--- src/rtl/ssb_sync_pkg.sv ---
// ----------------------------------------------------------------------------
// ssb_sync_pkg
//   Shared types and constants for the SSB timing controller.
//   - state_t    : controller states (SEARCH, WAIT, SSB, TRACK)
//   - SSB_SYMS   : number of OFDM symbols in one SS/PBCH block
//   - SYM_*      : role of each symbol inside the block
//   - is_pbch_sym / is_sss_sym : map a symbol index to its role strobe
// ----------------------------------------------------------------------------
package ssb_sync_pkg;

    typedef enum logic [1:0] {
        SEARCH = 2'd0,
        WAIT   = 2'd1,
        SSB    = 2'd2,
        TRACK  = 2'd3
    } state_t;

    localparam int SSB_SYMS = 4;

    localparam logic [1:0] SYM_PSS   = 2'd0;
    localparam logic [1:0] SYM_PBCH0 = 2'd1;
    localparam logic [1:0] SYM_SSS   = 2'd2;
    localparam logic [1:0] SYM_PBCH1 = 2'd3;

    // Index of the final symbol of the block.
    localparam logic [1:0] SYM_LAST  = 2'(SSB_SYMS - 1);

    function automatic logic is_pbch_sym(input logic [1:0] idx);
        return (idx == SYM_PBCH0) || (idx == SYM_PBCH1);
    endfunction

    function automatic logic is_sss_sym(input logic [1:0] idx);
        return (idx == SYM_SSS);
    endfunction

endpackage

--- src/rtl/peak_argmax.sv ---
// ----------------------------------------------------------------------------
// peak_argmax
//   Combinational masked argmax over N_CH unsigned scores.
//   Ports:
//     mask_i  [N_CH]            : channels taking part (peak pulses)
//     score_i [N_CH*SCORE_DW]   : channel c at [c*SCORE_DW +: SCORE_DW]
//     idx_o   [$clog2(N_CH)]    : winning channel (0 when any_o is low)
//     any_o                     : at least one mask bit set
//   Ties resolve to the lowest index because a later channel only wins on a
//   strictly greater score.
// ----------------------------------------------------------------------------
module peak_argmax #(
    parameter int N_CH     = 3,
    parameter int SCORE_DW = 32
) (
    input  logic [N_CH-1:0]          mask_i,
    input  logic [N_CH*SCORE_DW-1:0] score_i,
    output logic [$clog2(N_CH)-1:0]  idx_o,
    output logic                     any_o
);

    localparam int IDX_W = $clog2(N_CH);

    logic [IDX_W-1:0]    best_idx;
    logic [SCORE_DW-1:0] best_score;
    logic                found;

    always_comb begin
        best_idx   = '0;
        best_score = '0;
        found      = 1'b0;
        for (int c = 0; c < N_CH; c++) begin
            if (mask_i[c] &&
                (!found || (score_i[c*SCORE_DW +: SCORE_DW] > best_score))) begin
                best_idx   = IDX_W'(c);
                best_score = score_i[c*SCORE_DW +: SCORE_DW];
                found      = 1'b1;
            end
        end
    end

    assign idx_o = best_idx;
    assign any_o = found;

endmodule

--- src/rtl/ssb_sync_ctrl.sv ---
// ----------------------------------------------------------------------------
// ssb_sync_ctrl
//   Timing controller between N_CH PSS correlator/peak-detector chains and
//   FFT_demod. Picks the strongest simultaneous peak, latches its N_id_2,
//   waits a programmable number of samples, then emits the SSB start and the
//   per-symbol strobes, and finally tracks lock with a timeout.
//   Ports:
//     clk_i, reset_ni     : clock, asynchronous active-low reset
//     s_axis_in_tvalid    : input sample strobe
//     peak_detected_i     : per-channel single-cycle peak pulses
//     peak_score_i        : per-channel unsigned scores
//     cfg_wait_i          : samples from peak to ssb_start_o
//     ssb_start_o         : pulse, start of SSB demodulation
//     symbol_start_o      : pulse at each SSB symbol boundary
//     symbol_idx_o        : symbol index, valid with symbol_start_o
//     PBCH_start_o        : pulse at symbols 1 and 3
//     SSS_start_o         : pulse at symbol 2
//     N_id_2_o            : latched channel index
//     N_id_2_valid_o      : high from latch until return to SEARCH
//     locked_o            : high in TRACK
//     lost_o              : pulse on lock timeout
//     dbg_state_o         : current controller state (state_t encoding)
//
//   Sample strobe: s_axis_in_tvalid is a pure qualifier with no ready; every
//   sample counter here advances only on cycles where it is high, and the
//   block never back-pressures the sample source.
// ----------------------------------------------------------------------------
module ssb_sync_ctrl
    import ssb_sync_pkg::*;
#(
    parameter int N_CH         = 3,
    parameter int SCORE_DW     = 32,
    parameter int SYM_LEN      = 256,
    parameter int CP_LEN       = 18,
    parameter int WAIT_W       = 8,
    parameter int LOCK_TIMEOUT = 20480
) (
    input  logic                     clk_i,
    input  logic                     reset_ni,
    input  logic                     s_axis_in_tvalid,
    input  logic [N_CH-1:0]          peak_detected_i,
    input  logic [N_CH*SCORE_DW-1:0] peak_score_i,
    input  logic [WAIT_W-1:0]        cfg_wait_i,
    output logic                     ssb_start_o,
    output logic                     symbol_start_o,
    output logic [1:0]               symbol_idx_o,
    output logic                     PBCH_start_o,
    output logic                     SSS_start_o,
    output logic [$clog2(N_CH)-1:0]  N_id_2_o,
    output logic                     N_id_2_valid_o,
    output logic                     locked_o,
    output logic                     lost_o,
    output logic [1:0]               dbg_state_o
);

    localparam int IDX_W   = $clog2(N_CH);
    localparam int SYM_TOT = SYM_LEN + CP_LEN;
    localparam int SC_W    = $clog2(SYM_TOT);
    localparam int TC_W    = $clog2(LOCK_TIMEOUT);

    // Terminal values; each counter returns to zero on reaching its own.
    localparam logic [SC_W-1:0] SC_LAST = SC_W'(SYM_TOT - 1);
    localparam logic [TC_W-1:0] TC_LAST = TC_W'(LOCK_TIMEOUT - 1);

    // ------------------------------------------------------------------
    // Peak selection
    // ------------------------------------------------------------------
    logic [IDX_W-1:0] pk_idx;
    logic             pk_any;

    peak_argmax #(
        .N_CH     (N_CH),
        .SCORE_DW (SCORE_DW)
    ) u_argmax (
        .mask_i  (peak_detected_i),
        .score_i (peak_score_i),
        .idx_o   (pk_idx),
        .any_o   (pk_any)
    );

    // ------------------------------------------------------------------
    // State and counters
    // ------------------------------------------------------------------
    state_t            state_q;
    logic [WAIT_W-1:0] wait_q;
    logic [WAIT_W-1:0] wcnt_q;
    logic [SC_W-1:0]   scnt_q;
    logic [1:0]        sym_q;
    logic [TC_W-1:0]   tcnt_q;

    logic              ssb_start_q;
    logic              symbol_start_q;
    logic [1:0]        symbol_idx_q;
    logic              pbch_start_q;
    logic              sss_start_q;
    logic [IDX_W-1:0]  n_id_2_q;
    logic              n_id_2_valid_q;
    logic              locked_q;
    logic              lost_q;

    // Next symbol index and "wait is over" test, shared by the FSM arms.
    logic [1:0] sym_d;
    logic       wait_done_d;
    logic       track_peak_d;

    assign sym_d        = sym_q + 2'd1;
    assign wait_done_d  = (wcnt_q == (wait_q - 1'b1));
    // In TRACK only the latched hypothesis can refresh the timing; scores
    // play no role there.
    assign track_peak_d = peak_detected_i[n_id_2_q];

    always_ff @(posedge clk_i or negedge reset_ni) begin
        if (!reset_ni) begin
            state_q        <= SEARCH;
            wait_q         <= '0;
            wcnt_q         <= '0;
            scnt_q         <= '0;
            sym_q          <= '0;
            tcnt_q         <= '0;
            ssb_start_q    <= 1'b0;
            symbol_start_q <= 1'b0;
            symbol_idx_q   <= '0;
            pbch_start_q   <= 1'b0;
            sss_start_q    <= 1'b0;
            n_id_2_q       <= '0;
            n_id_2_valid_q <= 1'b0;
            locked_q       <= 1'b0;
            lost_q         <= 1'b0;
        end else begin
            // Strobes are single-cycle unless re-armed below.
            ssb_start_q    <= 1'b0;
            symbol_start_q <= 1'b0;
            pbch_start_q   <= 1'b0;
            sss_start_q    <= 1'b0;
            lost_q         <= 1'b0;

            case (state_q)
                SEARCH: begin
                    if (pk_any) begin
                        n_id_2_q       <= pk_idx;
                        n_id_2_valid_q <= 1'b1;
                        if (cfg_wait_i == '0) begin
                            // Zero wait: the block starts on the next cycle.
                            state_q        <= SSB;
                            ssb_start_q    <= 1'b1;
                            symbol_start_q <= 1'b1;
                            symbol_idx_q   <= SYM_PSS;
                            scnt_q         <= '0;
                            sym_q          <= SYM_PSS;
                        end else begin
                            state_q <= WAIT;
                            wcnt_q  <= '0;
                            wait_q  <= cfg_wait_i;
                        end
                    end
                end

                WAIT: begin
                    // wait_q is frozen at entry so a reprogrammed cfg_wait_i
                    // cannot shift a block that is already scheduled.
                    if (s_axis_in_tvalid) begin
                        if (wait_done_d) begin
                            state_q        <= SSB;
                            ssb_start_q    <= 1'b1;
                            symbol_start_q <= 1'b1;
                            symbol_idx_q   <= SYM_PSS;
                            scnt_q         <= '0;
                            sym_q          <= SYM_PSS;
                            wcnt_q         <= '0;
                        end else begin
                            wcnt_q <= wcnt_q + 1'b1;
                        end
                    end
                end

                SSB: begin
                    // The sample seen on the ssb_start_o cycle is sample 0
                    // of symbol 0; peaks are not looked at until TRACK.
                    if (s_axis_in_tvalid) begin
                        if (scnt_q == SC_LAST) begin
                            scnt_q <= '0;
                            if (sym_q == SYM_LAST) begin
                                state_q  <= TRACK;
                                tcnt_q   <= '0;
                                locked_q <= 1'b1;
                            end else begin
                                sym_q          <= sym_d;
                                symbol_start_q <= 1'b1;
                                symbol_idx_q   <= sym_d;
                                pbch_start_q   <= is_pbch_sym(sym_d);
                                sss_start_q    <= is_sss_sym(sym_d);
                            end
                        end else begin
                            scnt_q <= scnt_q + 1'b1;
                        end
                    end
                end

                TRACK: begin
                    // A same-channel peak takes priority over the timeout
                    // that may expire on the very same cycle.
                    if (track_peak_d) begin
                        locked_q <= 1'b0;
                        tcnt_q   <= '0;
                        if (cfg_wait_i == '0) begin
                            state_q        <= SSB;
                            ssb_start_q    <= 1'b1;
                            symbol_start_q <= 1'b1;
                            symbol_idx_q   <= SYM_PSS;
                            scnt_q         <= '0;
                            sym_q          <= SYM_PSS;
                        end else begin
                            state_q <= WAIT;
                            wcnt_q  <= '0;
                            wait_q  <= cfg_wait_i;
                        end
                    end else if (s_axis_in_tvalid) begin
                        if (tcnt_q == TC_LAST) begin
                            state_q        <= SEARCH;
                            tcnt_q         <= '0;
                            lost_q         <= 1'b1;
                            locked_q       <= 1'b0;
                            n_id_2_valid_q <= 1'b0;
                        end else begin
                            tcnt_q <= tcnt_q + 1'b1;
                        end
                    end
                end

                default: begin
                    state_q <= SEARCH;
                end
            endcase
        end
    end

    assign ssb_start_o    = ssb_start_q;
    assign symbol_start_o = symbol_start_q;
    assign symbol_idx_o   = symbol_idx_q;
    assign PBCH_start_o   = pbch_start_q;
    assign SSS_start_o    = sss_start_q;
    assign N_id_2_o       = n_id_2_q;
    assign N_id_2_valid_o = n_id_2_valid_q;
    assign locked_o       = locked_q;
    assign lost_o         = lost_q;
    assign dbg_state_o    = state_q;

endmodule
--- config.mk ---
export PLATFORM = ihp-sg13g2
export DESIGN_NAME = ssb_sync_ctrl
export DESIGN_NICKNAME = d
export VERILOG_FILES = /design/src/rtl/ssb_sync_pkg.sv /design/src/rtl/peak_argmax.sv /design/src/rtl/ssb_sync_ctrl.sv
export SDC_FILE = /design/constraint.sdc
export NUM_CORES = 1
export LEC_CHECK = 0
export BUFFER_PORTS_ARGS = -buffer_cell sg13g2_buf_2
export CELL_PAD_IN_SITES_DETAIL_PLACEMENT = 1
export CELL_PAD_IN_SITES_GLOBAL_PLACEMENT = 2
export CORE_MARGIN = 30
export CORE_UTILIZATION = 35
export DETAILED_ROUTE_END_ITERATION = 7
export PLACE_DENSITY = 0.92
export SYNTH_ARGS = -nofsm -noshare
export SYNTH_HDL_FRONTEND = slang
export SYNTH_HIERARCHICAL = 1
export SYNTH_SLANG_ARGS = --single-unit
--- constraint.sdc ---
create_clock -name clk_i -period 2.9 [get_ports clk_i]
set_input_delay 0.145 -clock clk_i [delete_from_list [all_inputs] [get_ports clk_i]]
set_output_delay 0.145 -clock clk_i [all_outputs]
set_load 0.1 [all_outputs]
==> impl_results.md <==
- H-tree Lvls: 3
- Initial antenna violation count: 0
- Clk sink count: 53
- Syn Nets: around 860
- Clock latency on the worst-skew pair: 170 ps
- R2R cell count: 9
- Pins over their fanout limit: 0
- CTS buffer count: 9
- TritonCTS clock tree: built
- Die Wd: 226 µm
- Core outline area: about 0.027 mm²
- Pwr Density: ~170 mW/mm²
- Port Buffers: ~120
- R2R setup slack: ~1200 ps
- Sequential cell area fraction in the yosys report: between 20% and 30%
- Simple-Gate Fraction of Synth Area: between 30% and 40%
- DR vias: ~6000
- Vias in the first global route: between 6000 and 7000
- Sequential cell area: roughly 0.0026 mm²
- Num ports: 123
- Metal4 Resource Use GR: 0%
- Fraction of layout instances using a drive strength above 1: approximately a fifth
- Flops & latches, synth: 53
- Mux contribution to synthesized area: approximately 3%
- Starting Density: between 30% and 40%
- CP Capture Type: flip-flop
- Fillers: 2060
- Post-layout util: a little over two fifths
- Max-Cap Viols: 0
- Leakage: roughly 910 nW
- Global-route wire length before repair: between 40000 and 50000 µm
- WL/cell: between 20 and 30 µm
- Grt peak-use layer: Metal2
- Syn_area_per_cell: 12.9 µm²
- Hold endpoint: wait_q[7]
- Metal2 global-route usage: 17.5%
- Maximum vdd drop: around 1.9 mV
- Netlist Area Pre-Place: approximately 0.0097 mm²
- WHS: 175 ps
- Clk_skew: 3.51 ps
- Dpl cells: slightly above 900
- Largest net degree at the start of global routing: 9
- GRT Total Usage: between 6 and 7%
- Mapped Cells: 749
- Worst Path Arrival: 2920 ps
- Ant. Diodes: 0
- Startpoint types: primary input
- RSZ-0062 raised after global routing: yes
- Die footprint: just over 0.05 mm²
- Nets@finish: 1056
- Tap Cells: 0
- Commonest non-fill, non-tap cell in the layout: buf_2
- R2R Path Start: N_id_2_o[1]
- Metal3 usage: a little over a tenth
- DIE HEIGHT: about 230 µm
- Root Driver: buf_8
- Crit Path Max Fanout: 4
- Hold Path Depth: 2
- Residual DRC: 0
- Max Clk Rate: 349 MHz
- Crit Reg-Reg Endpoint: tcnt_q[3]
- Slew headroom: between 80 and 90%
- Maximum clock insertion buffer count: 2
- Most frequent cells in the layout: buf_2, o21ai_1, buf_1
- Hold WC Path Type: primary input to flip-flop
- Outcome: finished clean
- Worst slew pin tran: between 400 and 500 ps
- Distinct cells, synth: 42
- Total gr overflow: 0
- Worst-path clk slew: 30 ps
- Worst path required time: slightly below 3000 ps
- Rows: 43
- P&R area growth vs syn: 20.2%
- Gpl congestion: about 0.53
- DRT antenna net count: 0
- Tmin final: roughly 2900 ps
- Iteration count of the initial detailed-routing pass: 6
- Initial DRC Count: 265
- Post-synth top flop: dfrbpq_1
- Setup CP Type: primary input to flip-flop
- Hold Fails Final Rpt: 0
- Non-filler cells, final: 947
- Multi-input gate area: roughly 0.0064 mm²
- Final period util: between 90% and 100%
- Endpoints failing setup: 0
- Largest family of logic cells by synthesized area: simple AND/OR/NAND/NOR gates
- Final Max Tran Viols: 0
- Complex-gate fraction of the synthesized area: ~25%
- Via/cell ratio: about 6.4
- Hpwl dp: about 23000 µm
- Post-synthesis xor/xnor area fraction: roughly 5%
- Hold_buf cts: 0
- Routed wire length: 27600 µm
- Hold_sp: cfg_wait_i[7]
- Yosys synthesis warning count: 4
-- final cells by class --
| class | count | share of cell area [%] |
|---|---|---|
| multi-input cells | 616 | 55.3 |
| clock buffers | 9 | 1.83 |
| repair buffers | 216 | 17.9 |
| inverters | 50 | 2.39 |
| clock inverters | 3 | 0.141 |
| flip-flops and latches | 53 | 22.4 |
-- worst max-delay path: stages --
cell and delay [ps]:
buf_16 60, or2_1 100, a221oi_1 180, nand4_1 180
or4_1 260, nor3_2 170, a221oi_1 150, or3_1 210
buf_8 110, buf_1 80, buf_1 90, a22oi_1 150
nand2b_1 100, nor4_2 180, nand4_1 160, buf_4 120
or4_1 180, o21ai_1 110, a21oi_1 50, mux2_2 130
-- how the worst max path moves through the flow --
| stage | startpoint | endpoint | slack, ps | depth (start not counted) |
|---|---|---|---|---|
| final | peak_score_i[46] | N_id_2_o[1] | 40 | 20 |
| after global routing | peak_detected_i[0] | N_id_2_o[1] | -110 | 20 |
| after CTS | peak_detected_i[0] | N_id_2_o[0] | 0.8 | 21 |
| after detailed placement | peak_detected_i[0] | N_id_2_o[0] | -180 | 21 |
| after global placement | peak_detected_i[0] | N_id_2_o[0] | -40 | 20 |
| after floorplan | peak_detected_i[0] | N_id_2_o[1] | 280 | 20 |
-- sequential cells by signal, summed over array words and instances (netlist names), 2 cells and up --
signal,cells
tcnt_q,15
scnt_q,9
wait_q,8
wcnt_q,8
N_id_2_o,2
dbg_state_o,2
sym_q,2
-- logic make-up after synthesis --
family	after synthesis
compound gates	227
xor+xnor	33
buf+inv	80
flops	53
mux	16
simple gates	340
-- stage by stage --
| step | instance area [µm²] | setup slack [ps] | total power [mW] | TNS [ps] |
|---|---|---|---|---|
| after global routing | 11600 | -107 | 2.00 | -172 |
| after global placement | 11000 | -38.6 | 1.46 | -58.0 |
| after CTS | 11200 | 0.764 | 1.89 | 0 |
| final | 11600 | 36.6 | 1.92 | 0 |
| after floorplan | 9650 | 278 | 1.30 | 0 |
| after detailed placement | 11000 | -182 | 1.47 | -346 |
-- what timing repair did --
action                     in CTS  in global routing
resized for setup               0                 31
setup buffers                   0                 16
setup endpoints to repair       0                  2
-- report_power, final --
part,internal (mW),switching [mW]
clock,0.232,0.180
combinational,0.213,0.239
sequential,1.02,0.0276
-- synth_stat cells, drive strengths merged, types with 6 or more instances --
master  instances  area [µm²]
a21oi          47         437
a22oi          42         456
inv            50         274
and3           14         178
nor2           58         435
nand2b         27         250
a221oi         31         450
mux2           16         294
nor4           14         240
and2           21         192
o21ai          84         762
nor3           15         158
dfrbpq         53        2600
nor2b          42         385
nand2          66         486
xnor2          20         290
nand3          25         227
a21o           23         292
xor2           13         189
buf            30         399
and4            6        87.1
nand4          19         207
or2            18         165
-- metal layers --
metal | up-vias | wire length, µm
Metal4 | 0 | 994
Metal2 | 2820 | 14800
Metal5 | - | 0
Metal3 | 113 | 11800
Metal1 | 3135 | -
No activity file was read; power rests on OpenSTA's default activity.
